<file path="config.mk">
export PLATFORM = asap7
export DESIGN_NAME = jk_excite_counter
export DESIGN_NICKNAME = d
export VERILOG_FILES = /design/src/rtl/jk_excite_counter.sv
export SDC_FILE = /design/constraint.sdc
export NUM_CORES = 1
export LEC_CHECK = 0
export ABC_AREA = 1
export BUFFER_PORTS_ARGS = -buffer_cell BUFx2_ASAP7_75t_R
export CAP_MARGIN = 40
export CORE_MARGIN = 2
export CORE_UTILIZATION = 60
export CORNER = BC
export CTS_BUF_LIST = BUFx8_ASAP7_75t_R
export CTS_CLUSTER_DIAMETER = 5
export CTS_CLUSTER_SIZE = 40
export DETAILED_ROUTE_END_ITERATION = 8
export PLACE_DENSITY = 0.95
export RECOVER_POWER = 100
export SKIP_LAST_GASP = 1
export SYNTH_ARGS = -nofsm -noshare
export SYNTH_HDL_FRONTEND = slang
export SYNTH_SLANG_ARGS = --single-unit
</file>
<file path="constraint.sdc">
# times in ps, capacitances in fF
create_clock -name clk -period 430 [get_ports clk]
set_input_delay 86 -clock clk [delete_from_list [all_inputs] [get_ports clk]]
set_output_delay 86 -clock clk [all_outputs]
set_load 3 [all_outputs]
</file>
<file path="src/rtl/jk_excite_counter.sv">
// Modulo counter built from a JK register bank: the desired next state is turned into
// per-bit J/K excitation, and the bank applies the JK law to reach it.
module jk_excite_counter #(
  parameter int MODULUS = 60,
  parameter int WIDTH   = 6
) (
  input  logic             clk,
  input  logic             reset,
  input  logic             en,
  input  logic             up,
  input  logic             load,
  input  logic [WIDTH-1:0] load_val,
  output logic [WIDTH-1:0] q,
  output logic [WIDTH-1:0] j_vec,
  output logic [WIDTH-1:0] k_vec,
  output logic             carry,
  output logic             load_err
);

  localparam logic [WIDTH-1:0] MAX_Q   = WIDTH'(MODULUS - 1);
  localparam logic [WIDTH:0]   MOD_EXT = (WIDTH+1)'(MODULUS);

  logic [WIDTH-1:0] nxt;
  logic             carry_nxt;
  logic             err_nxt;

  // Out-of-range states fold back into range: up goes to 0, down goes to MAX_Q.
  function automatic logic [WIDTH-1:0] wrap_inc(input logic [WIDTH-1:0] v);
    return (v >= MAX_Q) ? '0 : v + WIDTH'(1);
  endfunction

  function automatic logic [WIDTH-1:0] wrap_dec(input logic [WIDTH-1:0] v);
    return ((v == '0) || (v > MAX_Q)) ? MAX_Q : v - WIDTH'(1);
  endfunction

  always_comb begin
    nxt       = q;
    carry_nxt = 1'b0;
    err_nxt   = 1'b0;
    if (load) begin
      if ({1'b0, load_val} < MOD_EXT) nxt = load_val;
      else                            err_nxt = 1'b1;
    end else if (en) begin
      if (up) begin
        nxt       = wrap_inc(q);
        carry_nxt = (q == MAX_Q);
      end else begin
        nxt       = wrap_dec(q);
        carry_nxt = (q == '0);
      end
    end
  end

  // J sets bits that must rise, K clears bits that must fall; never both on one bit.
  assign j_vec = ~q & nxt;
  assign k_vec = q & ~nxt;

  // Register bank stage: JK update law, which lands exactly on nxt.
  always_ff @(posedge clk or posedge reset) begin
    if (reset) begin
      q        <= '0;
      carry    <= 1'b0;
      load_err <= 1'b0;
    end else begin
      q        <= (j_vec & ~q) | (~k_vec & q);
      carry    <= carry_nxt;
      load_err <= err_nxt;
    end
  end

endmodule
</file>
Yosys cells after proc, flatten, opt, wreduce, memory -nomap -nowiden:

Cells that the tools add are included.

* word-level logic and storage cells: 30
* output and inout bits: 20
* register bits: 8
* input bits: 11

* eq/ne operators: 1
* reductions and logical operators: 2
* bitwise gates (word level): 8
* muxes and demuxes: 11
* $lt $le $gt $ge: 3
* add/subtract/negate cells: 2

Operator list (number)
* $mux W6: 6
* $and A6 B6 Y6: 4
* $not A6 Y6: 3
* $add A6 B1 Y6 const B: 1
* $eq A6 B6 Y1 const B: 1
* $ge A6 B6 Y1 const B: 1
* $gt A6 B6 Y1 const B: 1
* $logic_not A6 Y1: 1
* $lt A6 B6 Y1 const B: 1
* $or A6 B6 Y6: 1
* $sub A6 B1 Y6 const B: 1
* $mux W1: 5
* $logic_or A1 B1 Y1: 1

Logic depth before layout (Yosys ltp):

Gate-level depths: netlist of the first run.

* depth in word-level cells: 11
* depth in mapped cells: 9
* gate-level depth less buffers: 8

Worst setup path after synthesis of the first run:

No wires, ideal clock.

* path type: input to output
* start point: in load_val[3]
* end point: out j_vec[0]
* slack: 147.7 ps
* cell stages on the path: 8
* data arrival time: 196.3 ps
* required time: 344.0 ps
* buffers on the path: 1
* path through: AND2x2 AND3x1 BUFx2 INVx1 NAND2x1 NAND3x1 NAND2x2 NOR2x2

* word-level cells in the longest chain between the ends: 4

Ends and longest elaborated chain
* start: declaration: line 12 `input logic [WIDTH-1:0] load_val,`
* $lt A6 B6 Y1: line 41 `if ({1'b0, load_val} < MOD_EXT) nxt = load_val;`
* $mux W6: line 41
* $mux W6: line 40 `if (load) begin`
* $and A6 B6 Y6: line 55 `assign j_vec = ~q & nxt;`
* end: declaration: line 14 `output logic [WIDTH-1:0] j_vec,`

No other way between the ends.

Worst setup path after layout of the first run:

* start point: reg q[2]
* end point: out j_vec[1]

* word-level cells in the longest chain between the ends: 7
* elaborated cells between the ends (all ways): 10
* those cells by class: 2 x order compare; 5 x mux; 1 x bitwise; 2 x reduce/logical

Ends and longest elaborated chain
* start: declaration: line 13 `output logic [WIDTH-1:0] q,`
* start signal: assignment: line 65 `q <= (j_vec & ~q) | (~k_vec & q);`
* $gt A6 B6 Y1 / $logic_not A6 Y1 (equally long branches): line 33 `return ((v == '0) || (v > MAX_Q)) ? MAX_Q : v - WIDTH'(1);`
* $logic_or A1 B1 Y1: line 33
* $mux W6: line 33
* $mux W6 (*): line 44 `if (up) begin`
* $mux W6 (*): line 43 `end else if (en) begin`
* $mux W6 (*): line 40
* $and A6 B6 Y6 (*): line 55

Every way passes the cells marked *; elsewhere a longest branch is shown, timed or not.

==> results of run 1 <==
## cells in the mapped netlist
| library cell | instances | area (sq um) |
|---|---|---|
| AO21x1 | 7 | 0.612 |
| AND2x4 | 2 | 0.292 |
| OR4x1 | 1 | 0.102 |
| XOR2x2 | 2 | 0.321 |
| AOI211x1 | 4 | 0.700 |
| BUFx12f | 2 | 0.525 |
| AND4x1 | 1 | 0.102 |
| NAND2x2 | 10 | 1.46 |
| NOR2x2 | 8 | 1.17 |
| BUFx3 | 1 | 0.0875 |
| INVx1 | 20 | 0.875 |
| BUFx6f | 4 | 0.583 |
| AND2x2 | 4 | 0.350 |
| NAND2x1 | 13 | 1.14 |
| XOR2x1 | 2 | 0.350 |
| DFFASRHQNx1 | 8 | 3.03 |
| NOR2x1 | 3 | 0.262 |
| AND3x1 | 6 | 0.525 |
| NAND3x1 | 4 | 0.642 |
| BUFx2 | 2 | 0.146 |
| BUFx5 | 1 | 0.117 |
| OR2x2 | 1 | 0.0875 |
| OAI21x1 | 7 | 0.816 |
| TIEHIx1 | 1 | 0.0437 |
| NOR3x1 | 1 | 0.160 |
| OR3x2 | 1 | 0.102 |
| INVx2 | 6 | 0.350 |
| AOI21x1 | 12 | 1.40 |
| OA21x2 | 4 | 0.408 |
## layout make-up
| class | instances | area, sq um |
|---|---|---|
| sequential | 8 | 3.03 |
| tap | 36 | 1.05 |
| tie | 8 | 0.350 |
| multi-input combinational | 93 | 10.6 |
| inverter | 26 | 1.17 |
| fill | 123 | 6.30 |
| timing repair buffer | 30 | 2.19 |
| clock buffer | 3 | 0.525 |
## worst reg2reg max path, stage by stage, from the launching register on
cell and delay [ps]:
DFFASRHQNx1 71, NOR2x1 48, INVx2 18, AOI211x1 19, OA21x2 24, NAND2x1 12, NAND2x1 17, INVx2 8
## report_power, final
group | internal (mW) | switching [mW]
Clock | 0.0314 | 0.0107
Sequential | 0.0249 | 0.0101
Combinational | 0.0298 | 0.0419
Total | 0.0862 | 0.0626
## kinds of logic (layout without fill, tap and decap cells)
family,after synthesis,in the layout
and+or+nand+nor,55,55
buffers and inverters,36,59
AOI/OAI and AO/OA,34,34
DFF,8,8
xor gates and xnor gates,4,4
other,1,8
## per-stage QoR
step	total power [mW]	worst slack, ps
after floorplan	0.104	148
after global placement	0.110	117
after detailed placement	0.111	112
after CTS	0.153	90.3
after global routing	0.154	65.2
final	0.149	71.8
## flip-flops by register name, indices dropped and copies added, names as in the netlist
register  cells
q             6
carry         1
load_err      1
## layer usage
| metal | track usage | part of all wire |
|---|---|---|
| M3 | 0.0920 | 0.49 |
| M7 | 0 | 0 |
| M4 | 0.0233 | 0.13 |
| M6 | 0 | 0 |
| M5 | 0.0226 | 0.048 |
| M2 | 0.0895 | 0.33 |
## worst min-delay path by stage
| stage | to |
|---|---|
| after floorplan | carry$_DFF_PP0_ |
| after global placement | carry$_DFF_PP0_ |
| after detailed placement | carry$_DFF_PP0_ |
| after CTS | q[2]$_DFF_PP0_ |
| after global routing | q[3]$_DFF_PP0_ |
| final | q[3]$_DFF_PP0_ |
==> impl_results.md, run 1 <==
- Reg-to-reg setup timing slack: 202 ps
- Startpoint types: flop
- Cell area after layout: 18.9 sq um
- Placed Area: 18.8 sq um
- M4 routed WL: 43 um
- Die Area: 86.2 sq um
- Gpl congestion: 0.523
- HP Class: in -> async
- # DRC: 0
- Port bufs: 30
- Maximum VDD drop: 4.17 mV
- Largest net degree at the start of global routing: 12
- Simple-gate share of the synthesized area: 0.381
- Number of global-route vias before repair: 1106
- # placed instances: 201
- DRT Pass-1 Iters: 2
- GRT Util Overall: 0.0466
- M2 WL: 110 um
- Cts hold-fix bufs: 0
- Crit path depth: 8
- Vias after detailed routing: 1224
- Max Buffers Root-to-Sink: 2
- WL per Instance: 1.63 um
- Final core occ: 0.750
- Initial Utilization: 0.665
- CP Capture Type: output port
- Grt ovf: 0
- Buf/Inv on CP: 1
- Num CTS Buffers: 3
- Most Frequent Cell on Critical Path: NAND2x1
- First-pass GRT wire length: 530 um
- Post-synthesis cell area: 16.8 sq um
- Ant diodes: 0
- Ports: 31
- Most frequent cells in the layout: BUFx2, INVx1, NAND2x1
- WL M3: 162 um
- Adder-cell area share of the yosys netlist: 0
- Worst path slowest cell: DFFASRHQNx1
- Post-synthesis sequential area ratio: 0.181
- Largest family of logic cells by synthesized area: simple AND/OR/NAND/NOR gates
- Setup repair after global routing missed its margin: false
- Synth warn: 1
- Post-Synthesis Cells: 138
- Worst path required time: 344 ps
- CTS tree: built
- Slew Limit Headroom: 0.725
- Post-route minimum period: 358 ps
- Yosys cell types: 29
- CP max stage delay: 76 ps
- Final clock skew: 0.777 ps
- # H-tree levels: 1
- Area of the core: 25.2 sq um
- Final Hold Violating Endpoints: 0
- Total Nets Final: 181
- Crit path max-delay family: simple AND/OR/NAND/NOR gates
- Num Clock Sinks: 8
- Setup CP Type: reg -> out
- Setup repair bufs after CTS: 0
- CP cell instances: NOR2x1 > NAND2x1 > NAND2x2 > XOR2x1 > OAI21x1 > NAND2x1 > AND2x4 > BUFx2
- DR vias/cell: 6.00
- Worst-Skew Late Latency: 31 ps
- Status: finished clean
- Power per Cell Area: 7880 nW/um^2
- P&R area growth vs syn: 12.8%
- Share of cells above drive strength 1: 0.357
- Root buf cell: BUFx8
- Pleak: 10.3 nW
- Reg2reg start: q[1]$_DFF_PP0_
- Fmax: 2.79 GHz
- DP HPWL: 288 um
- Crit-path max FO: 11
- Final slew viol count: 0
- Post-cts sizing count: 0
- Final setup violation count: 0
- Final WL: 332 um
- Clk pin slew, worst setup/hold paths: 8 ps
- Row count: 18
- Commonest non-fill, non-tap cell in the layout: BUFx2
- Worst setup path endpoint: j_vec[1]
- Non-filler cells, final: 204
- Crit path DAT: 272 ps
- Hold Worst Slack: 64.2 ps
- Seq cells post-synth: 8
- Slew @ Worst Pin: 88.0 ps
- MaxCap Viol Count: 0
- Mean Syn Cell Area: 0.121 sq um
- Xor/xnor share of the synthesized area: 0.0400
- Post-synthesis compound-gate area fraction: 0.235
- Die width: 9.28 um
- Drt first-iter violations: 18
- Fin Setup TNS: 0 ps
- Die Ht: 9.28 um
- Crit path from: q[2]$_DFF_PP0_
- Final worst path period share: 0.833
- Antenna-violating nets left: 0
- R2r endpoint: q[0]$_DFF_PP0_
- Reg2reg path depth: 7
(Power assumes the default switching activity.)
==> inputs of run 2 (changes only) <==
Settings changed: ABC_AREA 1 to 0, CORE_UTILIZATION 60 to 56, PLACE_DENSITY 0.95 to 0.94.
Clock period 430 ps to 357 ps, I/O delays scaled along.
==> impl_results.md, run 2 <==
- Int Pwr: 107 uW (+24%)
- Xor/xnor share of the synthesized area: 0.0393 (-0.000714)
- Seq cells post-synth: 8 (unchanged)
- Synth warn: 1 (unchanged)
- Final slew viol count: 0 (unchanged)
- Final WL: 393 um (+18%)
- Number of global-route vias before repair: 1311 (+19%)
- Maximum VDD drop: 5.76 mV (+38%)
- Pleak: 10.3 nW (-0.18%)
- Slew Limit Headroom: 0.660 (-0.0652)
- Post-synthesis sequential area ratio: 0.186 (+0.00485)
- Yosys cell types: 31 (+6.9%)
- Largest net degree at the start of global routing: 20 (+8)
- Worst path required time: 286 ps (-58 ps)
- Gpl congestion: 0.516 (-1.3%)
- # H-tree levels: 1 (unchanged)
- Setup repair after global routing missed its margin: false
- Synth area leader: DFFASRHQNx1
- Top post-synthesis cells by area: DFFASRHQNx1, AND4x1, BUFx6f, NOR2x1, OR3x1
- P_sw: 70.1 uW (+12%)
- DR vias/cell: 7.29 (+22%)
- Num CTS Buffers: 3 (unchanged)
- Clk pin slew, worst setup/hold paths: 8 ps (about the same)
- Post-route minimum period: 322 ps
- First-pass GRT wire length: 611 um (+15%)
- Adder-cell area share of the yosys netlist: 0 (unchanged)
- Synth top area share: 0.186 (+0.00485)
- P&R area growth vs syn: 16.5%
- Commonest non-fill, non-tap cell in the layout: BUFx2
- Largest family of logic cells by synthesized area: simple AND/OR/NAND/NOR gates
- Switching share of power: 0.396 (-0.0253)
- Setup CP Type: reg -> out
- MaxCap Viol Count: 0 (unchanged)
- Top-count cell post-synth: INVx1
- Worst-Skew Late Latency: 31 ps (about the same)
- Logic pwr share: 0.451 (-0.031)
- Mean Syn Cell Area: 0.116 sq um (-4.7%)
- DP Worst Slack: 68.8 ps (-43.0 ps)
- Reg2reg start: q[3]$_DFF_PP0_
- Post-synthesis cell area: 16.3 sq um (-2.6%)
- Root buf cell: BUFx8
- Reg-to-reg setup timing slack: 152 ps (-50 ps)
- Final Hold Violating Endpoints: 0 (unchanged)
- Hold Worst Slack: 49.9 ps (-14.3 ps)
- Startpoint types: flop
- Regs by FF count: q (6), carry (1), load_err (1)
- Power per Cell Area: 9320 nW/um^2 (+18%)
- # DRC: 0 (unchanged)
- M4 routed WL: 54 um (+26%)
- Slew @ Worst Pin: 109 ps (+20.9 ps)
- Crit path DAT: 251 ps (-21 ps)
- Post-synthesis compound-gate area fraction: 0.259 (+0.0242)
- Simple-gate share of the synthesized area: 0.373 (-0.00855)
- Grt ovf: 0 (unchanged)
- CTS tree: built
- WL M3: 194 um (+20%)
- CP Capture Type: output port
- Die Ht: 9.40 um (+1.2%)
- Final setup violation count: 0 (unchanged)
- Fmax: 3.10 GHz
- Post-Synthesis Cells: 141 (+2.2%)
- Max Buffers Root-to-Sink: 2 (unchanged)
- Status: finished clean
- Reg2reg path depth: 4 (-3)
- Most flop-heavy register: q
- Cts hold-fix bufs: 0 (unchanged)
- Clock Power Share: 0.288 (+0.005)
- M2 WL: 122 um (+11%)
- Num Clock Sinks: 8 (unchanged)
- Max reg flops: 6 (unchanged)
- Final clock skew: 0.640 ps (-0.137 ps)
- Ports: 31 (unchanged)
- Crit-path max FO: 17 (+6)
- Port bufs: 30 (unchanged)
- Drt first-iter violations: 38 (+20)
- HP Class: in -> async
- Final total power: 177 uW (+19%)
- WL per Instance: 1.91 um (+17%)
- Initial Utilization: 0.601 (-0.0640)
- Share of cells above drive strength 1: 0.357 (unchanged)
- Final worst path period share: 0.903
- Die width: 9.40 um (+1.2%)
- DRT Pass-1 Iters: 3 (+1)
- Most frequent cells in the layout: BUFx2, INVx1, AND4x1, NOR2x1, OR3x1
- Top Layer Used: M5
- Part of the power in registers: 0.260 (+0.025)
- DP HPWL: 305 um (+6.2%)
- Row count: 19 (+1)
- Antenna-violating nets left: 0 (unchanged)
- Ant diodes: 0 (unchanged)
- Synth top cells by count: INVx1, AND4x1, NOR2x1, OR3x1, DFFASRHQNx1
- Vias after detailed routing: 1502 (+23%)
- Fin Setup TNS: 0 ps (unchanged)
- Total Nets Final: 181 (unchanged)
- Worst setup margin: 34.7 ps (-37.1 ps)
- R2r endpoint: q[2]$_DFF_PP0_
- Post-cts sizing count: 0 (unchanged)
- GRT Util Overall: 0.0515 (+0.00492)
- Worst setup path endpoint: j_vec[3]
- Area of the core: 27.1 sq um (+7.8%)
- Top_reg_cell synth: DFFASRHQNx1
- FFs w/ async S/R, synth: 1.00 (unchanged)
- Crit path from: q[0]$_DFF_PP0_
- Die Area: 88.3 sq um (+2.4%)
- Setup repair bufs after CTS: 0 (unchanged)
-- run 2: cell types whose count changed in the layout (fill, tap and decap cells not counted), sizes merged, moves of 6 or more --
cell / change
OA211: +6
OR4: +6
INV: -9
AOI21: -12
NAND2: -17
OR3: +8
AND4: +8
-- run 2: through the flow --
| step | cells | utilization | cell area (sq um) |
|---|---|---|---|
| 6_report | 206 | 0.700 | 19.0 |
| 5_1_grt | 206 | 0.700 | 19.0 |
| 4_1_cts | 206 | 0.700 | 19.0 |
| 3_5_place_dp | 203 | 0.681 | 18.5 |
| 3_3_place_gp | 203 | 0.681 | 18.5 |
| 2_1_floorplan | 148 | - | 16.6 |
-- run 2: worst max-delay path, cell delays in order (launching register included) --
cell	delay [ps]
DFFASRHQNx1	82
OA21x2	32
OR5x1	32
OA211x2	30
AO32x1	23
BUFx2	17
-- run 2: cell families (layout without fill, tap and decap cells) --
kind of cell	after synthesis	count (layout)
other	1	8
AND/OR/NAND/NOR	62	62
buffers and inverters	31	51
flip-flops	8	8
XOR/XNOR	4	4
AO/OA/AOI/OAI	35	35
-- run 2: power groups by stage --
stage | combinational (mW) | sequential [mW] | clock (mW)
global route | 0.0830 | 0.0464 | 0.0521
global placement | 0.0784 | 0.0459 | 0
detailed placement | 0.0799 | 0.0462 | 0
CTS | 0.0800 | 0.0458 | 0.0508
floorplan | 0.0827 | 0.0332 | 0
finish | 0.0799 | 0.0461 | 0.0511
-- run 2: how the worst min path moves through the flow --
stage                         from         endpoint  slack [ps]  cells after the start
finish                       reset  carry$_DFF_PP0_          50                      2
global route                 reset  carry$_DFF_PP0_          52                      2
CTS                          reset   q[5]$_DFF_PP0_          50                      2
detailed placement  q[5]$_DFF_PP0_  carry$_DFF_PP0_          81                      2
global placement    q[5]$_DFF_PP0_  carry$_DFF_PP0_          80                      2
floorplan                    reset  carry$_DFF_PP0_          69                      1
-- run 2: area by class of cell --
cell class	instances	area (sq um)
clock buffers	3	0.525
tie cells	8	0.350
inverters	17	0.773
multi-input cells	101	10.9
fillers	159	8.14
repair buffers	31	2.27
flip-flops and latches	8	3.03
well taps	38	1.11
-- run 2: per-layer routing --
metal,vias to the layer above,track usage
M6,0,0
M5,0,0.0246
M3,131,0.109
M4,20,0.0184
M1,565,-
M2,786,0.0973
M7,-,0
==> inputs of run 3 (changes only) <==
Settings changed: BUFFER_PORTS_ARGS -buffer_cell BUFx2_ASAP7_75t_R to default, CORE_UTILIZATION 56 to 60, DONT_BUFFER_PORTS from default to 1, PLACE_DENSITY 0.94 to 0.88, RECOVER_POWER 100 to 25.
==> impl_results.md, run 3 (synthesized netlist as in run 2, its figures left out) <==
- Worst path required time: 286 ps (about the same)
- DR vias/cell: 8.19 (+12%)
- # DRC: 0 (unchanged)
- Ant diodes: 0 (unchanged)
- Setup repair after global routing missed its margin: false
- GRT Util Overall: 0.0535 (+0.00195)
- Share of cells above drive strength 1: 0.212 (-0.145)
- Slew @ Worst Pin: 106 ps (-2.78 ps)
- Max reg flops: 6 (unchanged)
- Startpoint types: flop
- DP Worst Slack: 82.4 ps (+13.6 ps)
- Setup CP Type: reg -> out
- # placed instances: 170 (-16%)
- Total Nets Final: 150 (-17%)
- Final Hold Violating Endpoints: 0 (unchanged)
- Hold Worst Slack: 38.0 ps (-11.9 ps)
- Final clock skew: 0.801 ps (+0.161 ps)
- M4 routed WL: 72 um (+33%)
- M2 WL: 109 um (-11%)
- Row count: 18 (-1)
- Vias after detailed routing: 1417 (-5.7%)
- Status: finished clean
- Die width: 9.21 um (-1.9%)
- Final slew viol count: 0 (unchanged)
- Grt ovf: 0 (unchanged)
- Port bufs: 0 (-100%)
- Post-route minimum period: 310 ps (-11.9 ps)
- Die Area: 84.9 sq um (-3.9%)
- WL M3: 178 um (-8.2%)
- Non-filler cells, final: 173 (-16%)
- Ports: 31 (unchanged)
- Max Buffers Root-to-Sink: 2 (unchanged)
- WL per Instance: 2.24 um (+18%)
- First-pass GRT wire length: 595 um (-2.6%)
- Root buf cell: BUFx8
- Crit path DAT: 239 ps (-12 ps)
- Fin Setup TNS: 0 ps (unchanged)
- Num CTS Buffers: 3 (unchanged)
- Power per Cell Area: 9690 nW/um^2 (+4.0%)
- # H-tree levels: 1 (unchanged)
- DP HPWL: 292 um (-4.5%)
- Commonest non-fill, non-tap cell in the layout: INVx1
- Final setup violation count: 0 (unchanged)
- Pleak: 8.79 nW (-14%)
- Num Clock Sinks: 8 (unchanged)
- Largest net degree at the start of global routing: 20 (unchanged)
- Area of the core: 24.9 sq um (-8.2%)
- HP Class: in -> async
- Clk pin slew, worst setup/hold paths: 8 ps (about the same)
- P&R area growth vs syn: 2.23%
- CTS tree: built
- DRT Pass-1 Iters: 4 (+1)
- Worst-Skew Late Latency: 32 ps (about the same)
- Final WL: 388 um (-1.3%)
- Drt first-iter violations: 67 (+76%)
- Final worst path period share: 0.869 (-0.0334)
- Die Ht: 9.21 um (-1.9%)
- Placed Area: 16.2 sq um (-13%)
- Number of global-route vias before repair: 1258 (-4.0%)
- CP Capture Type: output port
- Cts hold-fix bufs: 0 (unchanged)
- Most frequent cells in the layout: INVx1, AND4x1, NOR2x1, OR3x1
- MaxCap Viol Count: 0 (unchanged)
- Setup repair bufs after CTS: 0 (unchanged)
- Maximum VDD drop: 3.35 mV (-42%)
- Slew Limit Headroom: 0.668 (+0.00869)
- Crit-path max FO: 17 (unchanged)
- Regs by FF count: q (6), carry (1), load_err (1)
- Worst setup margin: 46.6 ps (+11.9 ps)
- Most flop-heavy register: q
- Antenna-violating nets left: 0 (unchanged)
- Fmax: 3.22 GHz (+3.8%)
- Post-cts sizing count: 0 (unchanged)
- Cell area after layout: 16.7 sq um (-12%)
- Gpl congestion: 0.537 (+4.0%)
- Initial Utilization: 0.654 (+0.0534)
-- run 3: changes by cell type in the layout (fill, tap and decap cells not counted) --
cell   before  now
BUFx2      30    0
BUFx3       1    0
-- run 3: final timing paths --
| kind | slack [ps] | end | startpoint | depth (start not counted) |
|---|---|---|---|---|
| setup / recovery | 47 | j_vec[3] | q[0]$_DFF_PP0_ | 4 |
| hold / removal | 38 | q[4]$_DFF_PP0_ | reset | 1 |
| setup reg to reg | 154 | q[2]$_DFF_PP0_ | q[0]$_DFF_PP0_ | 4 |
| hold reg to reg | 81 | carry$_DFF_PP0_ | q[5]$_DFF_PP0_ | 2 |
| max in group asynchronous | 310 | q[1]$_DFF_PP0_ | reset | 1 |
| min in group clk | 38 | carry$_DFF_PP0_ | en | 1 |
-- run 3: stage by stage --
stage / total power [mW] / utilization
floorplan: 0.116 / -
global route: 0.166 / 0.669
global placement: 0.108 / 0.648
detailed placement: 0.110 / 0.648
finish: 0.162 / 0.669
CTS: 0.162 / 0.669
-- run 3: area by class of cell --
| class | count | area [sq um] |
|---|---|---|
| Tap cell | 36 | 1.05 |
| Fill cell | 151 | 8.25 |
| Sequential cell | 8 | 3.03 |
| Clock buffer | 3 | 0.525 |
| Inverter | 17 | 0.773 |
| Tie cell | 8 | 0.350 |
| Multi-Input combinational cell | 101 | 10.9 |
-- run 3: critical path: stages (launching register included) --
cell and delay (ps):
DFFASRHQNx1 83, OA21x2 31, OR5x1 32, OA211x2 29, AO32x1 30
-- run 3: where the power goes --
part | total, mW | internal [mW] | leakage (nW) | switching, mW
combinational | 0.0634 | 0.0297 | 7.42 | 0.0337
sequential | 0.0458 | 0.0300 | 0.909 | 0.0158
clock | 0.0524 | 0.0379 | 0.457 | 0.0145
-- run 3: per-layer routing --
layer / vias to the layer above / track usage / part of all wire
M1: 503 / - / -
M2: 732 / 0.0938 / 0.28
M3: 150 / 0.102 / 0.46
M4: 28 / 0.0394 / 0.19
M5: 2 / 0.0256 / 0.064
M6: 2 / 0.00286 / 0.0052
M7: - / 0.00137 / 0
